The PDK used here is ASAP7 with modified .lib files: the timing, capacitance and power values were changed, while the .lef, .gds and wire RC files are unchanged. All results below are for the modified .lib, and differ from what the original PDK gives.

**config.mk**
```make
export PLATFORM = asap7
export DESIGN_NAME = bin_to_7seg_mux
export DESIGN_NICKNAME = d
export VERILOG_FILES = /design/src/rtl/bin7seg_pkg.sv /design/src/rtl/hex_to_7seg.sv /design/src/rtl/bin_to_7seg_mux.sv
export SDC_FILE = /design/constraint.sdc
export NUM_CORES = 1
export LEC_CHECK = 0
export ABC_AREA = 1
export BUFFER_PORTS_ARGS = -buffer_cell BUFx4_ASAP7_75t_R
export CORE_AREA = 1 1 9.7 12
export CORNER = WC
export CTS_CLUSTER_DIAMETER = 40
export DETAILED_ROUTE_END_ITERATION = 12
export DIE_AREA = 0 0 10.7 13
export HOLD_SLACK_MARGIN = 6.0
export PLACE_DENSITY = 0.85
export SLEW_MARGIN = 20
export SYNTH_ARGS = -nofsm -noshare
export SYNTH_HDL_FRONTEND = slang
export SYNTH_SLANG_ARGS = --single-unit
export WC_NLDM_LIB_FILES = /design/modified/asap7sc7p5t_AO_RVT_SS_nldm_211120.lib /design/modified/asap7sc7p5t_INVBUF_RVT_SS_nldm_220122.lib /design/modified/asap7sc7p5t_OA_RVT_SS_nldm_211120.lib /design/modified/asap7sc7p5t_SIMPLE_RVT_SS_nldm_211120.lib /design/modified/asap7sc7p5t_SEQ_RVT_SS_nldm_220123.lib
```
**constraint.sdc**
```tcl
# times in ps, capacitances in fF
create_clock -name reloj -period 810 [get_ports reloj]
set_input_delay 81 -clock reloj [delete_from_list [all_inputs] [get_ports reloj]]
set_output_delay 81 -clock reloj [all_outputs]
set_load 0.5 [all_outputs]
```
**src/rtl/bin7seg_pkg.sv**
```systemverilog
// Shared segment types, levels and the hex-to-segment table for the display driver.
package bin7seg_pkg;

    // Segment vector ordered {g,f,e,d,c,b,a}, active-high inside the core.
    typedef logic [6:0] seg_t;

    localparam seg_t SEG_OFF = 7'h00;
    localparam seg_t SEG_ON  = 7'h7F;

    // Hex nibble to active-high segment pattern.
    function automatic seg_t hex2seg(input logic [3:0] hex);
        seg_t seg;
        seg = SEG_OFF;
        case (hex)
            4'h0: seg = 7'h3F;
            4'h1: seg = 7'h06;
            4'h2: seg = 7'h5B;
            4'h3: seg = 7'h4F;
            4'h4: seg = 7'h66;
            4'h5: seg = 7'h6D;
            4'h6: seg = 7'h7D;
            4'h7: seg = 7'h07;
            4'h8: seg = SEG_ON;
            4'h9: seg = 7'h6F;
            4'hA: seg = 7'h77;
            4'hB: seg = 7'h7C;
            4'hC: seg = 7'h39;
            4'hD: seg = 7'h5E;
            4'hE: seg = 7'h79;
            4'hF: seg = 7'h71;
            default: seg = SEG_OFF;
        endcase
        return seg;
    endfunction

endpackage

```
**src/rtl/hex_to_7seg.sv**
```systemverilog
// Combinational nibble decoder producing active-high segments.
module hex_to_7seg
    import bin7seg_pkg::*;
(
    input  logic [3:0] hex,
    output seg_t       seg_c
);

    // Table lookup lives in the package so other blocks can reuse it.
    assign seg_c = hex2seg(hex);

endmodule

```
**src/rtl/bin_to_7seg_mux.sv**
```systemverilog
// Time-multiplexed N-digit hex display driver with frame-aligned double buffering.
module bin_to_7seg_mux
    import bin7seg_pkg::*;
#(
    parameter int unsigned N_DIGITS       = 4,
    parameter int unsigned CLK_FREQ_HZ    = 100_000_000,
    parameter int unsigned REFRESH_HZ     = 1000,
    parameter bit          SEG_ACTIVE_LOW = 1'b1,
    parameter bit          AN_ACTIVE_LOW  = 1'b1
) (
    input  logic                    reloj,
    input  logic                    rst_n,
    input  logic [4*N_DIGITS-1:0]   valor_i,
    input  logic [N_DIGITS-1:0]     dp_i,
    input  logic                    load_i,
    input  logic                    blank_lz_i,
    input  logic                    enable_i,
    output seg_t                    seg_o,
    output logic                    dp_o,
    output logic [N_DIGITS-1:0]     an_o,
    output logic                    frame_o
);

    localparam int unsigned DIV_RAW = CLK_FREQ_HZ / (REFRESH_HZ * N_DIGITS);
    localparam int unsigned DIV     = (DIV_RAW < 1) ? 1 : DIV_RAW;
    localparam int unsigned CNT_W   = (DIV > 1) ? $clog2(DIV) : 1;
    localparam int unsigned IDX_W   = (N_DIGITS > 1) ? $clog2(N_DIGITS) : 1;
    localparam int unsigned VAL_W   = 4 * N_DIGITS;

    localparam seg_t                SEG_PIN_OFF = SEG_OFF ^ {7{SEG_ACTIVE_LOW}};
    localparam logic                DP_PIN_OFF  = SEG_ACTIVE_LOW;
    localparam logic [N_DIGITS-1:0] AN_PIN_OFF  = {N_DIGITS{AN_ACTIVE_LOW}};

    logic [CNT_W-1:0]    cnt;
    logic                tick;
    logic [IDX_W-1:0]    idx;
    logic                last_digit;
    logic                boundary;

    logic [VAL_W-1:0]    act_val;
    logic [N_DIGITS-1:0] act_dp;
    logic [VAL_W-1:0]    pend_val;
    logic [N_DIGITS-1:0] pend_dp;
    logic                pend_flag;

    logic [3:0]          nibble;
    logic                dp_sel;
    logic                blank_c;
    seg_t                dec_seg;

    seg_t                seg_nxt;
    logic                dp_nxt;
    logic [N_DIGITS-1:0] an_nxt;

    assign tick       = (cnt == CNT_W'(DIV - 1));
    assign last_digit = (idx == IDX_W'(N_DIGITS - 1));
    assign boundary   = tick && last_digit;

    // Refresh divider: one tick per digit slot.
    always_ff @(posedge reloj or negedge rst_n) begin
        if (!rst_n) begin
            cnt <= '0;
        end else if (tick) begin
            cnt <= '0;
        end else begin
            cnt <= cnt + CNT_W'(1);
        end
    end

    // Scan index advances on each tick and wraps at the last digit.
    always_ff @(posedge reloj or negedge rst_n) begin
        if (!rst_n) begin
            idx <= '0;
        end else if (tick) begin
            idx <= last_digit ? '0 : idx + IDX_W'(1);
        end
    end

    // Double buffer: loads land in pending, which is promoted only at a frame boundary.
    always_ff @(posedge reloj or negedge rst_n) begin
        if (!rst_n) begin
            act_val   <= '0;
            act_dp    <= '0;
            pend_val  <= '0;
            pend_dp   <= '0;
            pend_flag <= 1'b0;
        end else begin
            if (boundary && pend_flag) begin
                act_val <= pend_val;
                act_dp  <= pend_dp;
            end
            if (load_i) begin
                pend_val  <= valor_i;
                pend_dp   <= dp_i;
                pend_flag <= 1'b1;
            end else if (boundary) begin
                pend_flag <= 1'b0;
            end
        end
    end

    // Select the nibble and decimal point for the digit being scanned.
    assign nibble = 4'(act_val >> {idx, 2'b00});
    assign dp_sel = 1'(act_dp >> idx);

    // A digit above 0 is blanked when it and every more significant nibble are zero.
    assign blank_c = blank_lz_i && (idx != '0) && ((act_val >> {idx, 2'b00}) == '0);

    hex_to_7seg u_dec (
        .hex   (nibble),
        .seg_c (dec_seg)
    );

    // Next pin levels: everything off unless enabled, polarity folded in here.
    always_comb begin
        seg_nxt = SEG_PIN_OFF;
        dp_nxt  = DP_PIN_OFF;
        an_nxt  = AN_PIN_OFF;
        if (enable_i) begin
            seg_nxt = (blank_c ? SEG_OFF : dec_seg) ^ {7{SEG_ACTIVE_LOW}};
            dp_nxt  = dp_sel ^ SEG_ACTIVE_LOW;
            an_nxt  = (N_DIGITS'(1) << idx) ^ {N_DIGITS{AN_ACTIVE_LOW}};
        end
    end

    // Pin registers, one cycle behind the scan index.
    always_ff @(posedge reloj or negedge rst_n) begin
        if (!rst_n) begin
            seg_o <= SEG_PIN_OFF;
            dp_o  <= DP_PIN_OFF;
            an_o  <= AN_PIN_OFF;
        end else begin
            seg_o <= seg_nxt;
            dp_o  <= dp_nxt;
            an_o  <= an_nxt;
        end
    end

    // Frame pulse marks the cycle following the boundary edge.
    always_ff @(posedge reloj or negedge rst_n) begin
        if (!rst_n) begin
            frame_o <= 1'b0;
        end else begin
            frame_o <= boundary;
        end
    end

endmodule

```
**asap7_excerpts/config.mk**
```make
# Some lines of asap7/config.mk
# A value set with ?= is a default, which the design's own settings replace.
export DONT_USE_CELLS          = *x1p*_ASAP7* *xp*_ASAP7*
export DONT_USE_CELLS          += SDF* ICG*
export MIN_ROUTING_LAYER       ?= M2
export MIN_CLK_ROUTING_LAYER   ?= M4
export MAX_ROUTING_LAYER       ?= M7
```
**asap7_excerpts/tech.lef**
```lef
# Some lines of asap7/lef/asap7_tech_1x_201209.lef
LAYER M2
  TYPE ROUTING ;
  DIRECTION HORIZONTAL ;
  WIDTH 0.018 ;
  PITCH 0.045 0.036 ;
END M2
LAYER M3
  TYPE ROUTING ;
  DIRECTION VERTICAL ;
  PITCH 0.036 ;
  WIDTH 0.018 ;
END M3
LAYER M4
  TYPE ROUTING ;
  DIRECTION HORIZONTAL ;
  PITCH 0.048 ;
  WIDTH 0.024 ;
END M4
LAYER M5
  TYPE ROUTING ;
  DIRECTION VERTICAL ;
  PITCH 0.048 ;
  WIDTH 0.024 ;
END M5
LAYER M6
  TYPE ROUTING ;
  DIRECTION HORIZONTAL ;
  PITCH 0.064 ;
  WIDTH 0.032 ;
END M6
LAYER M7
  TYPE ROUTING ;
  DIRECTION VERTICAL ;
  PITCH 0.064 ;
  WIDTH 0.032 ;
  TYPE ROUTING ;
  DIRECTION VERTICAL ;
END M7
# Some lines of asap7/lef/asap7sc7p5t_28_R_1x_220121a.lef
SITE asap7sc7p5t
  CLASS CORE ;
  SIZE 0.054 BY 0.270 ;
END asap7sc7p5t
```
**asap7_excerpts/setRC.tcl**
```tcl
# Some lines of asap7/setRC.tcl
# kohm/um and fF/um, for estimates until the routed wires are extracted.
set_layer_rc -layer M2 -resistance 4.62311E-02 -capacitance 1.84542E-01
set_layer_rc -layer M3 -resistance 3.63251E-02 -capacitance 1.53955E-01
set_layer_rc -layer M4 -resistance 2.03083E-02 -capacitance 1.89434E-01
set_layer_rc -layer M5 -resistance 1.93005E-02 -capacitance 1.71593E-01
set_layer_rc -layer M6 -resistance 1.18619E-02 -capacitance 1.76146E-01
set_layer_rc -layer M7 -resistance 1.25311E-02 -capacitance 1.47030E-01
set_wire_rc -signal -resistance 3.23151E-02 -capacitance 1.73323E-01
set_wire_rc -clock -resistance 5.13971E-02 -capacitance 1.44549E-01
```
**asap7_excerpts/modified/cells.lib**
```liberty
/* Modified .lib (not the original ASAP7 values) */
/* Excerpt of the modified library that the flow read. Cells: for some kinds of gate, the type with
   the most total area after synthesis (run 1). It also covers part of the worst setup path after
   layout (run 1). Delay tables are given for some arcs of that path, cut to the rows and columns
   near its slews and loads. The other tables are samples, cut to their first index points. All
   files have the units and conditions of the first. Everything else is left out. */
/* /design/modified/asap7sc7p5t_AO_RVT_SS_nldm_211120.lib (modified) */
library (asap7sc7p5t_AO_RVT_SS_nldm_211120) {
  delay_model : table_lookup;
  capacitive_load_unit (1,ff);
  leakage_power_unit : "1pW";
  time_unit : "1ps";
  voltage_unit : "1V";
  nom_voltage : 0.63;
  lu_table_template (delay_template_7x7_x1) {
    variable_1 : input_net_transition;
    variable_2 : total_output_net_capacitance;
  }
  cell (AO21x1_ASAP7_75t_R) {
    area : 0.08748;
    leakage_power () {
      value : 2042.33;
    }
    pin (Y) {
      direction : output;
      function : "(A1 * A2) + (B)";
      timing () {
        related_pin : "A1";
        timing_sense : positive_unate;
        timing_type : combinational;
        cell_rise (delay_template_7x7_x1) {
          index_1 ("5, 10, 20");
          index_2 ("0.72, 1.44, 2.88");
          values ( \
            "37.5315, 45.518, 60.2321", \
            "39.4521, 47.4433, 62.1553", \
            "43.1668, 51.1058, 65.8227" \
          );
        }
      }
    }
    pin (A1) {
      direction : input;
      capacitance : 0.40646;
      rise_capacitance : 0.40646;
      fall_capacitance : 0.400577;
    }
    pin (A2) {
      direction : input;
      capacitance : 0.417319;
      rise_capacitance : 0.417131;
      fall_capacitance : 0.417319;
    }
    pin (B) {
      direction : input;
      capacitance : 0.418021;
      rise_capacitance : 0.415019;
      fall_capacitance : 0.418021;
    }
  }
}
/* /design/modified/asap7sc7p5t_INVBUF_RVT_SS_nldm_220122.lib (modified) */
library (asap7sc7p5t_INVBUF_RVT_SS_nldm_211120) {
  lu_table_template (delay_template_7x7_x1) {
    variable_1 : input_net_transition;
    variable_2 : total_output_net_capacitance;
  }
  cell (BUFx2_ASAP7_75t_R) {
    area : 0.0729;
    leakage_power () {
      value : 2187.64;
    }
    pin (Y) {
      direction : output;
      function : "A";
    }
    pin (A) {
      direction : input;
      capacitance : 0.42546;
      rise_capacitance : 0.42546;
      fall_capacitance : 0.425355;
    }
  }
  cell (BUFx6f_ASAP7_75t_R) {
    area : 0.1458;
    pin (Y) {
      direction : output;
      function : "A";
      timing () {
        related_pin : "A";
        timing_sense : positive_unate;
        timing_type : combinational;
        cell_fall (delay_template_7x7_x1) {
          index_1 ("5, 10, 20, 40, 80, 160");
          index_2 ("2.88, 5.76, 11.52, 23.04");
          values ( \
            "19.6851, 22.5259, 27.2575, 35.6573", \
            "21.2731, 24.0602, 28.7505, 37.1545", \
            "24.1989, 27.0417, 31.784, 40.18", \
            "29.9786, 32.8408, 37.5582, 45.9242", \
            "38.4894, 41.5668, 46.5657, 55.1247", \
            "49.7166, 53.1167, 58.4632, 67.366" \
          );
        }
      }
    }
    pin (A) {
      direction : input;
      capacitance : 0.940162;
      rise_capacitance : 0.940162;
      fall_capacitance : 0.939137;
    }
  }
  cell (INVx1_ASAP7_75t_R) {
    area : 0.04374;
    leakage_power () {
      value : 806.16;
    }
    pin (Y) {
      direction : output;
      function : "!A";
      timing () {
        related_pin : "A";
        timing_sense : negative_unate;
        timing_type : combinational;
        cell_fall (delay_template_7x7_x1) {
          index_1 ("20, 40, 80, 160, 320");
          index_2 ("0.72, 1.44, 2.88, 5.76");
          values ( \
            "13.4545, 17.4358, 24.5013, 38.6015", \
            "18.1425, 23.7688, 32.2434, 46.3312", \
            "24.4668, 32.5774, 44.4681, 61.9574", \
            "33.109, 44.3085, 60.6933, 85.5189", \
            "44.3162, 60.0949, 83.1162, 117.797" \
          );
        }
      }
    }
    pin (A) {
      direction : input;
      capacitance : 0.491951;
      rise_capacitance : 0.491951;
      fall_capacitance : 0.491395;
    }
  }
}
/* /design/modified/asap7sc7p5t_OA_RVT_SS_nldm_211120.lib (modified) */
library (asap7sc7p5t_OA_RVT_SS_nldm_211120) {
  lu_table_template (delay_template_7x7_x1) {
    variable_1 : input_net_transition;
    variable_2 : total_output_net_capacitance;
  }
  power_lut_template (power_template_7x7_x1) {
    variable_1 : input_transition_time;
    variable_2 : total_output_net_capacitance;
  }
  cell (OAI21x1_ASAP7_75t_R) {
    area : 0.11664;
    leakage_power () {
      value : 1565.55;
    }
    pin (Y) {
      direction : output;
      function : "(!A1 * !A2) + (!B)";
      timing () {
        related_pin : "A2";
        timing_sense : negative_unate;
        timing_type : combinational;
        cell_rise (delay_template_7x7_x1) {
          index_1 ("20, 40, 80");
          index_2 ("0.72, 1.44");
          values ( \
            "21.5608, 26.8562", \
            "26.2382, 32.2268", \
            "32.5171, 40.0703" \
          );
        }
      }
      internal_power () {
        related_pin : "B";
        when : "(!A1 * A2)";
        rise_power (power_template_7x7_x1) {
          index_1 ("5, 10, 20");
          index_2 ("0.72, 1.44");
          values ( \
            "0.234282, 0.237213", \
            "0.230117, 0.233042", \
            "0.224501, 0.228442" \
          );
        }
      }
    }
    pin (A1) {
      direction : input;
      capacitance : 0.843157;
      rise_capacitance : 0.843157;
      fall_capacitance : 0.835154;
    }
    pin (A2) {
      direction : input;
      capacitance : 0.716981;
      rise_capacitance : 0.716981;
      fall_capacitance : 0.715449;
    }
    pin (B) {
      direction : input;
      capacitance : 0.957399;
      rise_capacitance : 0.956645;
      fall_capacitance : 0.957399;
    }
  }
}
/* /design/modified/asap7sc7p5t_SIMPLE_RVT_SS_nldm_211120.lib (modified) */
library (asap7sc7p5t_SIMPLE_RVT_SS_nldm_211120) {
  lu_table_template (delay_template_7x7_x1) {
    variable_1 : input_net_transition;
    variable_2 : total_output_net_capacitance;
  }
  power_lut_template (power_template_7x7_x1) {
    variable_1 : input_transition_time;
    variable_2 : total_output_net_capacitance;
  }
  cell (AND3x1_ASAP7_75t_R) {
    area : 0.08748;
    leakage_power () {
      value : 2533.1;
    }
    pin (Y) {
      direction : output;
      function : "(A * B * C)";
      timing () {
        related_pin : "A";
        timing_sense : positive_unate;
        timing_type : combinational;
        cell_rise (delay_template_7x7_x1) {
          index_1 ("5, 10");
          index_2 ("0.72, 1.44");
          values ( \
            "48.5445, 57.3755", \
            "50.3769, 59.1558" \
          );
        }
      }
    }
    pin (A) {
      direction : input;
      capacitance : 0.625482;
      rise_capacitance : 0.623632;
      fall_capacitance : 0.625482;
    }
    pin (B) {
      direction : input;
      capacitance : 0.582692;
      rise_capacitance : 0.582692;
      fall_capacitance : 0.572262;
    }
    pin (C) {
      direction : input;
      capacitance : 0.581791;
      rise_capacitance : 0.581791;
      fall_capacitance : 0.569346;
    }
  }
  cell (NAND2x1_ASAP7_75t_R) {
    area : 0.08748;
    leakage_power () {
      value : 1315.67;
    }
    pin (Y) {
      direction : output;
      function : "(!A) + (!B)";
    }
    pin (A) {
      direction : input;
      capacitance : 0.924899;
      rise_capacitance : 0.924899;
      fall_capacitance : 0.89242;
    }
    pin (B) {
      direction : input;
      capacitance : 0.924444;
      rise_capacitance : 0.924352;
      fall_capacitance : 0.924444;
    }
  }
  cell (NAND2x2_ASAP7_75t_R) {
    area : 0.1458;
    pin (Y) {
      direction : output;
      function : "(!A) + (!B)";
      timing () {
        related_pin : "A";
        timing_sense : negative_unate;
        timing_type : combinational;
        cell_rise (delay_template_7x7_x1) {
          index_1 ("40, 80, 160");
          index_2 ("2.88, 5.76, 11.52");
          values ( \
            "41.5096, 53.8065, 77.6308", \
            "56.0055, 71.8467, 96.6204", \
            "76.2019, 97.7349, 131.537" \
          );
        }
      }
    }
    pin (A) {
      direction : input;
      capacitance : 1.79122;
      rise_capacitance : 1.79122;
      fall_capacitance : 1.73033;
    }
    pin (B) {
      direction : input;
      capacitance : 1.91095;
      rise_capacitance : 1.91095;
      fall_capacitance : 1.90864;
    }
  }
  cell (NOR2x1_ASAP7_75t_R) {
    area : 0.08748;
    leakage_power () {
      value : 1203.75;
    }
    pin (Y) {
      direction : output;
      function : "(!A * !B)";
      timing () {
        related_pin : "B";
        timing_sense : negative_unate;
        timing_type : combinational;
        cell_rise (delay_template_7x7_x1) {
          index_1 ("10, 20");
          index_2 ("0.72, 1.44, 2.88");
          values ( \
            "21.458, 29.0369, 43.8344", \
            "26.2569, 33.7829, 48.6875" \
          );
        }
      }
      internal_power () {
        related_pin : "B";
        rise_power (power_template_7x7_x1) {
          index_1 ("5, 10, 20");
          index_2 ("0.72, 1.44, 2.88");
          values ( \
            "0.148622, 0.150785, 0.151973", \
            "0.144637, 0.147232, 0.149402", \
            "0.141423, 0.143534, 0.146774" \
          );
        }
      }
    }
    pin (A) {
      direction : input;
      capacitance : 0.761566;
      rise_capacitance : 0.739605;
      fall_capacitance : 0.761566;
    }
    pin (B) {
      direction : input;
      capacitance : 0.77408;
      rise_capacitance : 0.77408;
      fall_capacitance : 0.772684;
    }
  }
  cell (OR4x1_ASAP7_75t_R) {
    area : 0.10206;
    leakage_power () {
      value : 857.348;
    }
    pin (Y) {
      direction : output;
      function : "(A) + (B) + (C) + (D)";
      timing () {
        related_pin : "A";
        timing_sense : positive_unate;
        timing_type : combinational;
        cell_rise (delay_template_7x7_x1) {
          index_1 ("5, 10, 20");
          index_2 ("0.72, 1.44");
          values ( \
            "23.9732, 30.0417", \
            "26.3036, 32.3733", \
            "30.7007, 36.783" \
          );
        }
      }
    }
    pin (A) {
      direction : input;
      capacitance : 0.653706;
      rise_capacitance : 0.653706;
      fall_capacitance : 0.650381;
    }
    pin (B) {
      direction : input;
      capacitance : 0.601658;
      rise_capacitance : 0.594108;
      fall_capacitance : 0.601658;
    }
    pin (C) {
      direction : input;
      capacitance : 0.596907;
      rise_capacitance : 0.587577;
      fall_capacitance : 0.596907;
    }
    pin (D) {
      direction : input;
      capacitance : 0.619436;
      rise_capacitance : 0.608043;
      fall_capacitance : 0.619436;
    }
  }
  cell (TIEHIx1_ASAP7_75t_R) {
    area : 0.04374;
    leakage_power () {
      value : 1.91848;
    }
    pin (H) {
      direction : output;
      function : "1";
    }
  }
  cell (XOR2x2_ASAP7_75t_R) {
    area : 0.16038;
    leakage_power () {
      value : 2567.39;
    }
    pin (Y) {
      direction : output;
      function : "(A * !B) + (!A * B)";
      timing () {
        related_pin : "A";
        timing_sense : positive_unate;
        timing_type : combinational;
        when : "!B";
        cell_rise (delay_template_7x7_x1) {
          index_1 ("5, 10");
          index_2 ("1.44, 2.88, 5.76");
          values ( \
            "34.3404, 40.6877, 51.624", \
            "35.8546, 42.1883, 53.1169" \
          );
        }
      }
    }
    pin (A) {
      direction : input;
      capacitance : 0.906563;
      rise_capacitance : 0.838352;
      fall_capacitance : 0.906563;
    }
    pin (B) {
      direction : input;
      capacitance : 0.964237;
      rise_capacitance : 0.964237;
      fall_capacitance : 0.955673;
    }
  }
}
/* /design/modified/asap7sc7p5t_SEQ_RVT_SS_nldm_220123.lib (modified) */
library (asap7sc7p5t_SEQ_RVT_SS_nldm_220123) {
  lu_table_template (delay_template_7x7) {
    variable_1 : input_net_transition;
    variable_2 : total_output_net_capacitance;
  }
  power_lut_template (passive_power_template_7x1) {
    variable_1 : input_transition_time;
  }
  cell (DFFASRHQNx1_ASAP7_75t_R) {
    area : 0.37908;
    leakage_power () {
      value : 6326.94;
    }
    pin (QN) {
      direction : output;
      function : "IQN";
      timing () {
        related_pin : "CLK";
        timing_sense : non_unate;
        timing_type : rising_edge;
        cell_fall (delay_template_7x7) {
          index_1 ("20, 40, 80");
          index_2 ("2.88, 5.76, 11.52");
          values ( \
            "100.678, 119.58, 149.647", \
            "107.039, 125.928, 156.027", \
            "117.208, 136.116, 166.22" \
          );
        }
      }
    }
    pin (CLK) {
      direction : input;
      capacitance : 0.525118;
      rise_capacitance : 0.525118;
      fall_capacitance : 0.524409;
      internal_power () {
        when : "(!D * !RESETN * !SETN * !QN)";
        rise_power (passive_power_template_7x1) {
          index_1 ("5, 10, 20");
          values ( \
            "0.11887, 0.11799, 0.116595" \
          );
        }
      }
    }
    pin (D) {
      direction : input;
      capacitance : 0.638651;
      rise_capacitance : 0.638651;
      fall_capacitance : 0.631249;
    }
    pin (RESETN) {
      direction : input;
      capacitance : 0.85187;
      rise_capacitance : 0.85187;
      fall_capacitance : 0.84829;
    }
    pin (SETN) {
      direction : input;
      capacitance : 1.24196;
      rise_capacitance : 1.24196;
      fall_capacitance : 1.24134;
    }
    ff (IQN,IQNN) {
      clear : "!SETN";
      clocked_on : "CLK";
      next_state : "!D";
      preset : "!RESETN";
    }
  }
}
```
(results with the modified .lib)
======== Use of the excerpt's cells after synthesis (run 1) ========
cells by type
  library cell      number  area of all instances (um^2)
  DFFASRHQNx1       71      26.915
  OAI21x1           76      8.865
  NOR2x1            56      4.899
  INVx1             74      3.237
  NAND2x1           34      2.974
  AO21x1            29      2.537
  BUFx2             31      2.260
  XOR2x2            6       0.962
  NAND2x2           6       0.875
  OR4x1             4       0.408
  AND3x1            3       0.262
  BUFx6f            1       0.146
  TIEHIx1           1       0.044
  other types (13)  34      4.359
  all cells         426     58.743

======== Worst setup path after layout (run 1), arc by arc ========
With extracted wires. A load is pins plus wire; the timer also models wire resistance, so a delay can differ from the table's value at that load.
start of the path
  kind .................................... register to register
  launch clock arrival .................... 75.6 ps
arc by arc
  library cell  pins     edge in and out  wire delay to the input (ps)  input slew (ps)  fanout  output load (fF)  arc delay (ps)  output arrival (ps)
  DFFASRHQNx1   CLK->QN  rise->fall       0.0                           34.7             3       5.69              123.6           199.2
  BUFx6f        A->Y     fall->fall       0.1                           80.8             6       5.33              41.1            240.4
  BUFx6f        A->Y     fall->fall       0.4                           16.3             8       8.18              27.5            268.3
  NOR2x1        B->Y     fall->rise       0.5                           18.7             2       1.76              36.5            305.2
  OAI21x1       A1->Y    rise->fall       0.1                           59.6             1       1.78              30.9            336.2
  NAND2x2       A->Y     fall->rise       0.1                           45.1             9       8.56              67.4            403.8
  INVx1         A->Y     rise->fall       0.8                           98.1             5       4.76              60.4            465.0
  OAI21x1       B->Y     fall->rise       0.3                           72.9             2       1.77              33.2            498.5
  INVx1         A->Y     rise->fall       0.1                           49.1             1       0.77              20.0            518.6
  OAI21x1       A2->Y    fall->rise       0.1                           20.1             1       1.19              25.0            543.7
  OAI21x1       B->Y     rise->fall       0.2                           34.7             1       0.94              24.1            568.0
  NAND2x1       A->Y     fall->rise       0.1                           31.8             1       0.70              30.9            599.0
end of the path
  arrival ................................. 599.0 ps
  data required time ...................... 856.4 ps
  setup slack ............................. 257.4 ps

(results with the modified .lib)
==> run metrics, run 1 <==
outcome finished clean; most common flop cell mapped by yosys DFFASRHQNx1; post-route ant nets 0; die area 139.1 um2; CTS sink cnt 71; Design Area, Final 67.11 um2; Nets 539; syn avg cell area 0.1379 um2; sequential share of the synthesized area 0.4582; CP Class flop to flop; Placement Cell Area 65.16 um2; register bit count reported by yosys 71; Syn. warnings 1; GPL Wtd Cong 0.5436; clock insertion delay at the later pin of the skew report 77 ps; RSZ-0062 raised after global routing false; Arrival @ worst endpoint 599 ps; # rows 40; Most common cell on crit path OAI21x1; clock slew at reported path FFs 35 ps; cell with the most instances after synthesis OAI21x1; Core ar. 93.31 um2; Synth area leaders DFFASRHQNx1 (46%), OAI21x1 (15%), NOR2x1 (8.3%); Max Root-Sink Buffers 2; H-tree level count 3; Worst-Margin Slew 174.4 ps; Max Transition Viols Final 0; drt wl/cell 1.376 um; Gate Count Post-Synth 426; Post-Layout Cell Count 599; Required @ worst endpoint 856 ps; detailed-route via count 3445; Residual DRC 0; HPWL after DPL 640.8 um; area grow syn2layout 14.25%; hold_buf cts 0; hold_ws 22.11 ps; IO buf count 37; number of vias per cell 5.751; share of cells above drive strength 1 0.1618; Routed WL 824 um; drt first-iter violations 69; vias in the first global route 3388; Layout Utilization 0.7192; normalized max-slew margin 0.4550; Fin. Hold Viols 0; Inst Count DP 581; CTS tree done; most instantiated cells after synthesis OAI21x1 (76), INVx1 (74), DFFASRHQNx1 (71); Synth Cell Area 58.74 um2; largest net degree at the start of global routing 42; Worst Setup Start Kind flop; final setup fails 0; post_cts resized 0; Filler cells 489; overall routing resource usage 0.08164; post-synth top area cell DFFASRHQNx1; Yosys cell types 26; slowest CP cell DFFASRHQNx1; Max-Cap Viols 0; Tcrit/Tclk final 0.6822; Die X 10.70 um; Hold Crit Class input port to asynchronous set/reset pin; global-route wire length before repair 1468 um; power per cell area 1390 nW/um2; Post-CTS Setup Repair Bufs 0; Max stage delay on crit path 124 ps; Setup TNS Final 0 ps; CTS Buf Count 9; fmax 1810 MHz; n_diodes 0; critical path cell sequence BUFx6f -> BUFx6f -> NOR2x1 -> OAI21x1 -> NAND2x2 -> INVx1 -> OAI21x1 -> INVx1 -> OAI21x1 -> OAI21x1 -> NAND2x1; Yosys top cell area share 0.4582; Tmin final 552.6 ps; # IOs 38; Clk Tree Root Cell BUFx4; Static Leak 811.5 nW; Initial Utilization 0.6295; Post-synth ARST share 1.000; Setup Skew 6.005 ps; Die Ht 13 um; crit path max fanout 9; Critical Path End Type flop; maximum VDD drop 0.7542 mV; Initial DRT Pass Iterations 4; Overflow after GRT 0
[per-layer routing]
layer / global-route usage / routed length (um) / part of all wire
M2: 0.1742 / 289 / 0.35
M3: 0.1720 / 448 / 0.54
M4: 0.02314 / 62 / 0.075
M5: 0.03100 / 23 / 0.028
M6: 0 / 0 / 0
M7: 0 / 0 / 0
[cell usage in the layout (no fill, tap or decap), drive strengths merged]
cell       count
AND3           3
AO21          29
AOI21          2
AOI22          2
BUF           52
DFFASRHQN     71
INV           88
NAND2         40
NAND3          9
NOR2          60
OA21           1
OAI21         76
OAI22          1
OR2            1
OR3            3
OR4            4
TIEHI         71
XOR2           6
[cell type report]
| type | instances | area (um2) | share of cell area |
|---|---|---|---|
| Multi-Input combinational cell | 237 | 24.93 | 0.3715 |
| Clock buffer | 9 | 0.9185 | 0.01369 |
| Timing Repair Buffer | 43 | 4.418 | 0.06583 |
| Sequential cell | 71 | 26.91 | 0.4010 |
| Tap cell | 80 | 2.333 | 0.03476 |
| Inverter | 81 | 3.747 | 0.05583 |
| Clock inverter | 7 | 0.7436 | 0.01108 |
| Tie cell | 71 | 3.106 | 0.04627 |
[critical path, delay by kind of cell, from the launching register on]
family          cells  cell delay, ps
flops               1             124
compound gates      4             113
buf+inv             4             149
simple gates        3             135
[worst paths after layout]
path	from	endpoint	slack [ps]	cells after the start
hold reg to reg	pend_val[0]$_DFFE_PN0P_	act_val[0]$_DFFE_PN0P_	73	1
setup / recovery	idx[0]$_DFFE_PN0P_	seg_o[0]$_DFF_PN1_	257	11
min in group reloj	enable_i	seg_o[6]$_DFF_PN1_	29	2
setup reg to reg	idx[0]$_DFFE_PN0P_	seg_o[0]$_DFF_PN1_	257	11
max in group asynchronous	rst_n	dp_o$_DFF_PN1_	602	2
hold / removal	rst_n	pend_val[9]$_DFFE_PN0P_	22	1
[logic make-up (layout without fill, tap and decap cells)]
logic type | after synthesis | count (layout) | synth area share
xor+xnor | 6 | 6 | 0.01638
flops | 71 | 71 | 0.4582
simple gates | 120 | 120 | 0.2008
buf+inv | 117 | 140 | 0.1167
other cells | 1 | 71 | 0.0007446
compound gates | 111 | 111 | 0.2072
[sequential cells by signal, summed over array words and instances (netlist names)]
signal     cells
pend_dp        4
seg_o          7
frame_o        1
pend_flag      1
pend_val      16
idx            2
act_dp         4
act_val       16
dp_o           1
an_o           4
cnt           15
[report_power, final]
part	internal (mW)	total, mW	switching (mW)
Combinational	0.00343	0.0106	0.00665
Clock	0.0143	0.0486	0.0343
Sequential	0.0321	0.0341	0.00173
Total	0.0499	0.0933	0.0427
[stage by stage]
step,power [mW],setup slack [ps]
finish,0.09332,257.4
global route,0.09748,230.2
CTS,0.09387,205.1
detailed placement,0.04552,211.1
global placement,0.04533,224.7
floorplan,0.04236,345.1
Note: power is estimated with default switching activity, not from simulation.
==> run 2: changes to the inputs <==
--- a/config.mk
+++ b/config.mk
@@ -5,15 +5,15 @@
 export SDC_FILE = /design/constraint.sdc
 export NUM_CORES = 1
 export LEC_CHECK = 0
-export ABC_AREA = 1
+export ABC_AREA = 0
 export BUFFER_PORTS_ARGS = -buffer_cell BUFx4_ASAP7_75t_R
-export CORE_AREA = 1 1 9.7 12
+export CORE_AREA = 1 1 9.9 12.3
 export CORNER = WC
 export CTS_CLUSTER_DIAMETER = 40
 export DETAILED_ROUTE_END_ITERATION = 12
-export DIE_AREA = 0 0 10.7 13
+export DIE_AREA = 0 0 10.9 13.3
 export HOLD_SLACK_MARGIN = 6.0
-export PLACE_DENSITY = 0.85
+export PLACE_DENSITY = 0.77
 export SLEW_MARGIN = 20
 export SYNTH_ARGS = -nofsm -noshare
 export SYNTH_HDL_FRONTEND = slang
==> constraint.sdc (replaced) <==
# times in ps, capacitances in fF
create_clock -name reloj -period 460 [get_ports reloj]
set_input_delay 46 -clock reloj [delete_from_list [all_inputs] [get_ports reloj]]
set_output_delay 46 -clock reloj [all_outputs]
set_load 0.5 [all_outputs]
(results with the modified .lib)
==> run 2 against run 1 <==
Worst setup slack worse by 350 ps. Clock power is 71% higher. Final area is 1.4% higher. Die area is 4.2% higher. Largest cell class unchanged. Flip-flop and latch count stayed put. Count of clock-buffer cells in the layout is 4 higher. Utilization is 2.5 points lower. Clock skew is 0.95 ps lower. Non-clock buffer count is 66 higher. Register-to-register slack worse by 350 ps. Combinational power is 96% higher. The run now ends with negative setup slack unresolved. Hold slack better by 1.1 ps.
==> run metrics, run 2 <==
outcome complete, but fails checks; failing checks negative setup slack; Max-Cap Viols 0; critical path startpoint cnt[4]$_DFF_PN0_; Gate Count Post-Synth 358; area of the multi-input gates 20.83 um2; most common flop cell mapped by yosys DFFASRHQNx1; Syn. warnings 1; Tmin final 557.4 ps; most instantiated cells after synthesis DFFASRHQNx1 (71), BUFx2 (51), INVx1 (36); clock network power share 0.507; # IOs 38; top flop regs act_val x16, pend_val x16, cnt x15; power per cell area 2402 nW/um2; Critical Path End Type flop; largest net degree at the start of global routing 72; clock slew at reported path FFs 31 ps; Initial DRT Pass Iterations 4; Max stage delay on crit path 116 ps; Clk Tree Root Cell BUFx4; die area 145.0 um2; Initial Utilization 0.5297; Required @ worst endpoint 511 ps; CTS sink cnt 71; crit path max fanout 3; Reg power frac 0.366; sequential share of the synthesized area 0.5182; post-route ant nets 0; n_diodes 0; share of cells above drive strength 1 0.4024; CTS Buf Count 9; Max Transition Viols Final 0; critical path cell sequence OR5x2 -> OR5x2 -> OR3x1 -> OR3x1 -> OAI21x1 -> AND3x2; Static Leak 1098 nW; Hold Crit Class input port to flop; wire length on M2 284 um; Tcrit/Tclk final 1.212; Setup TNS Final -829.7 ps; area grow syn2layout 31.08%; internal power 93.68 uW; # rows 41; Comb pwr share 0.127; Worst Setup Start Kind flop; Die X 10.90 um; Arrival @ worst endpoint 608 ps; HPWL after DPL 601.6 um; detailed-route via count 3434; Core ar. 98.04 um2; Post-synth ARST share 1.000; Filler cells 495; switching share of total power 0.4203; slowest CP cell OR5x2; RSZ-0062 raised after global routing true; Max Root-Sink Buffers 2; Layout Utilization 0.6944; final setup fails 35; Setup Skew 5.057 ps; R2R cell count 6; IO buf count 37; maximum VDD drop 1.188 mV; normalized max-slew margin 0.6777; fmax 1794 MHz; Residual DRC 0; Synth Cell Area 51.93 um2; Hold Path Depth 2; Fin. Hold Viols 0; H-tree level count 3; cell with the most instances after synthesis DFFASRHQNx1; min-delay src valor_i[9]; drt first-iter violations 50; clock insertion delay at the later pin of the skew report 75 ps; global-route wire length before repair 1419 um; Overflow after GRT 0; drt wl/cell 1.466 um; register-to-register setup slack -97 ps; GPL Wtd Cong 0.5529; Die Ht 13.30 um; Yosys cell types 29; Final WS setup -97.43 ps; Nets 522; Routed WL 856 um; Synth area leaders DFFASRHQNx1 (52%), BUFx2 (7.2%), NAND2x1 (5.2%); switching power 68.71 uW; CP Class flop to flop; overall routing resource usage 0.07500; post-synth top area cell DFFASRHQNx1; register bit count reported by yosys 71; r2r startpoint cnt[4]$_DFF_PN0_; M4 routed WL 63 um; Worst-Margin Slew 103.1 ps; syn avg cell area 0.1451 um2; Tot Pwr 163.5 uW; CTS tree done; commonest non-fill, non-tap cells in the layout DFFASRHQNx1 (71), TIEHIx1 (71), BUFx3 (51), BUFx4 (46), INVx1 (35); number of vias per cell 5.880; FF/Latch Area 26.91 um2; vias in the first global route 3253; routed wl M3 478 um; Yosys top cell area share 0.5182
run 2: critical path, delay by kind of cell, from the launching register on:
kind / cells / cell delay [ps]
and+or+nand+nor: 5 / 415
DFF: 1 / 93
AOI/OAI and AO/OA: 1 / 26
run 2: what timing repair did:
action	CTS	global route
cloned	4	0
hold buffers	2	3
hold endpoints to repair	1	12
pin swaps	18	21
setup buffers	9	5
endpoints found under the setup margin	31	36
gates resized for setup	14	19
run 2: final timing paths:
path / endpoint
hold reg to reg: act_val[2]$_DFFE_PN0P_
setup / recovery: cnt[14]$_DFF_PN0_
max in group asynchronous: dp_o$_DFF_PN1_
min in group asynchronous: seg_o[0]$_DFF_PN1_
setup reg to reg: cnt[14]$_DFF_PN0_
hold / removal: pend_val[9]$_DFFE_PN0P_
run 2: kinds of logic after synthesis:
kind of cell / Yosys count / share of synthesized area
DFF: 71 / 0.5182
and+or+nand+nor: 112 / 0.1960
AOI/OAI and AO/OA: 80 / 0.1614
xor gates and xnor gates: 7 / 0.02162
other: 1 / 0.0008422
buffers and inverters: 87 / 0.1019
run 2: layer usage:
metal	vias up	share of wire	global-route usage
M7	-	0	0
M6	0	0	0
M5	0	0.035	0.03555
M4	29	0.074	0.02322
M3	170	0.56	0.1652
M2	1887	0.33	0.1425
M1	1348	-	-
run 2: through the flow:
step           instances  hold slack (ps)  setup slack, ps  instance area, um2
2_1_floorplan        428            6.585           -170.3               55.84
3_3_place_gp         545            70.76           -84.68               62.61
3_5_place_dp         545            70.61           -91.75               62.61
4_1_cts              576            21.39           -90.74               66.00
5_1_grt              584            16.75           -111.4               68.07
6_report             584            23.23           -97.43               68.07
run 2: cell type report:
cell class / count / share of cell area
clock buffer: 13 / 0.01863
clock inverter: 3 / 0.004712
inverter: 36 / 0.02356
multi-input combinational: 199 / 0.3061
sequential: 71 / 0.3954
tap: 82 / 0.03513
tie: 71 / 0.04562
timing repair buffer: 109 / 0.1709
run 2: power groups by stage:
stage	Clock [mW]	Combinational, mW	Sequential [mW]
2_1_floorplan	0	0.0137	0.0608
5_1_grt	0.0893	0.0223	0.0600
3_3_place_gp	0	0.0186	0.0611
3_5_place_dp	0	0.0189	0.0611
6_report	0.0829	0.0208	0.0598
4_1_cts	0.0842	0.0193	0.0598
==> run 3: changes to the inputs <==
--- a/config.mk
+++ b/config.mk
@@ -7,13 +7,13 @@
 export LEC_CHECK = 0
 export ABC_AREA = 0
 export BUFFER_PORTS_ARGS = -buffer_cell BUFx4_ASAP7_75t_R
-export CORE_AREA = 1 1 9.9 12.3
+export CORE_AREA = 1 1 12 15
 export CORNER = WC
 export CTS_CLUSTER_DIAMETER = 40
 export DETAILED_ROUTE_END_ITERATION = 12
-export DIE_AREA = 0 0 10.9 13.3
+export DIE_AREA = 0 0 13 16
 export HOLD_SLACK_MARGIN = 6.0
-export PLACE_DENSITY = 0.77
+export MAX_ROUTING_LAYER = M5
 export SLEW_MARGIN = 20
 export SYNTH_ARGS = -nofsm -noshare
 export SYNTH_HDL_FRONTEND = slang
(results with the modified .lib)
==> run 3 against run 2 <==
Combinational power down 6%. Via count shrank 2.1%. Critical path type unchanged. Count of clock-buffer cells in the layout did not move. Critical path depth unchanged. Power up 0.40%. The run still ends with negative setup slack unresolved.
==> run metrics, run 3 (same netlist as run 2, synthesis figures left out) <==
Required @ worst endpoint 511 ps; Inst Count DP 569; drt wl/cell 1.497 um; Critical Path End Type flop; clock slew at reported path FFs 31 ps; # IOs 38; drt first-iter violations 104; maximum VDD drop 1.321 mV; Tcrit/Tclk final 1.198; Fin. Hold Viols 0; CTS sink cnt 71; post-route ant nets 0; fmax 1814 MHz; R2R cell count 6; die area 208.0 um2; RSZ-0062 raised after global routing true; area of the multi-input gates 20.60 um2; # rows 51; HPWL after DPL 664.9 um; final setup fails 35; clock network power share 0.517; outcome complete, but fails checks; Arrival @ worst endpoint 602 ps; switching share of total power 0.4107; slowest CP cell OR5x2; CTS tree done; H-tree level count 3; Max stage delay on crit path 115 ps; Max-Cap Viols 0; switching power 67.42 uW; Filler cells 799; Tot Pwr 164.1 uW; crit path max fanout 3; Comb pwr share 0.119; clock insertion delay at the later pin of the skew report 74 ps; n_diodes 0; detailed-route via count 3361; Residual DRC 0; Routed WL 907 um; Initial Utilization 0.3441; FF/Latch Area 26.91 um2; Reg power frac 0.364; critical path cell sequence OR5x2 -> OR5x2 -> OR3x1 -> OR3x1 -> OAI21x1 -> AND3x2; Nets 524; Hold Crit Class input port to asynchronous set/reset pin; largest net degree at the start of global routing 49; critical path startpoint cnt[4]$_DFF_PN0_; global-route wire length before repair 1553 um; Final WS setup -91.21 ps; failing checks negative setup slack; internal power 95.63 uW; area grow syn2layout 32.26%; Overflow after GRT 0; r2r startpoint cnt[4]$_DFF_PN0_; Setup TNS Final -762.8 ps; Tmin final 551.2 ps; normalized max-slew margin 0.3694; r2r endpoint cnt[14]$_DFF_PN0_; CTS Buf Count 9; Clk Tree Root Cell BUFx4; Max Transition Viols Final 0; GPL Wtd Cong 0.5753; vias in the first global route 3384; Die X 13 um; power per cell area 2390 nW/um2; share of cells above drive strength 1 0.4048; commonest non-fill, non-tap cells in the layout DFFASRHQNx1 (71), TIEHIx1 (71), BUFx3 (55), BUFx4 (46), INVx1 (35); Setup Skew 5.038 ps; Core ar. 150.9 um2; number of vias per cell 5.546; Initial DRT Pass Iterations 4; Static Leak 1096 nW; worst setup path endpoint cnt[14]$_DFF_PN0_; IO buf count 37; Worst-Margin Slew 201.8 ps; Die Ht 16 um; Post-Layout Cell Count 606; CP Class flop to flop; Max Root-Sink Buffers 2; register-to-register setup slack -91 ps; overall routing resource usage 0.07461; Worst Setup Start Kind flop; top flop regs act_val x16, pend_val x16, cnt x15
[run 3: changes by cell type in the layout (fill, tap and decap cells not counted), sizes merged]
cell	before	now
BUF	122	124
CKINVDC	0	1
INV	39	38
[run 3: worst max-delay path: cells and delay by family, from the launching register on]
kind / cells / cell delay, ps
and+or+nand+nor: 5 / 412
AOI/OAI and AO/OA: 1 / 26
DFF: 1 / 89
[run 3: layout make-up]
type / count / area share
clock buffer: 13 / 0.02017
clock inverter: 3 / 0.006793
inverter: 36 / 0.02335
sequential: 71 / 0.3918
timing repair buffer: 111 / 0.1694
multi-input combinational: 199 / 0.2999
tap: 102 / 0.04330
tie: 71 / 0.04521
[run 3: worst min-delay path by stage]
stage | endpoint | slack (ps) | depth (start not counted)
after floorplan | an_o[0]$_DFF_PN1_ | 7 | 0
after global placement | dp_o$_DFF_PN1_ | 74 | 2
after detailed placement | dp_o$_DFF_PN1_ | 73 | 2
after CTS | dp_o$_DFF_PN1_ | 6 | 3
after global routing | cnt[12]$_DFF_PN0_ | 14 | 2
final | cnt[12]$_DFF_PN0_ | 12 | 2
[run 3: stage by stage]
stage                     utilization  hold WS, ps  area, um2  worst slack [ps]
after CTS                      0.4464        6.448      67.39            -89.19
after global placement         0.4194        73.95      63.31            -85.20
after floorplan                     -        6.585      55.84            -170.3
after global routing           0.4550        14.29      68.69            -104.6
final                          0.4550        11.94      68.69            -91.21
after detailed placement       0.4194        73.30      63.31            -91.24
[run 3: what timing repair did]
action / CTS / global route
hold endpoints to repair: 5 / 1
endpoints found under the setup margin: 30 / 37
hold buffers: 2 / 1
setup buffers: 8 / 7
pin swaps: 16 / 22
cloned: 6 / 0
resized for setup: 28 / 15
[run 3: layer usage]
metal / vias up / global-route usage / wire [um]
M1: 1352 / - / -
M2: 1850 / 0.1188 / 328
M3: 134 / 0.1243 / 498
M4: 25 / 0.01398 / 54
M5: 0 / 0.02076 / 26
M6: 0 / - / 0
M7: - / - / 0
[run 3: power groups by stage]
stage               Clock [mW]  Combinational [mW]  Sequential (mW)
global placement             0              0.0191           0.0611
global route            0.0915              0.0213           0.0601
finish                  0.0848              0.0196           0.0598
CTS                     0.0867              0.0196           0.0597
floorplan                    0              0.0137           0.0608
detailed placement           0              0.0193           0.0611
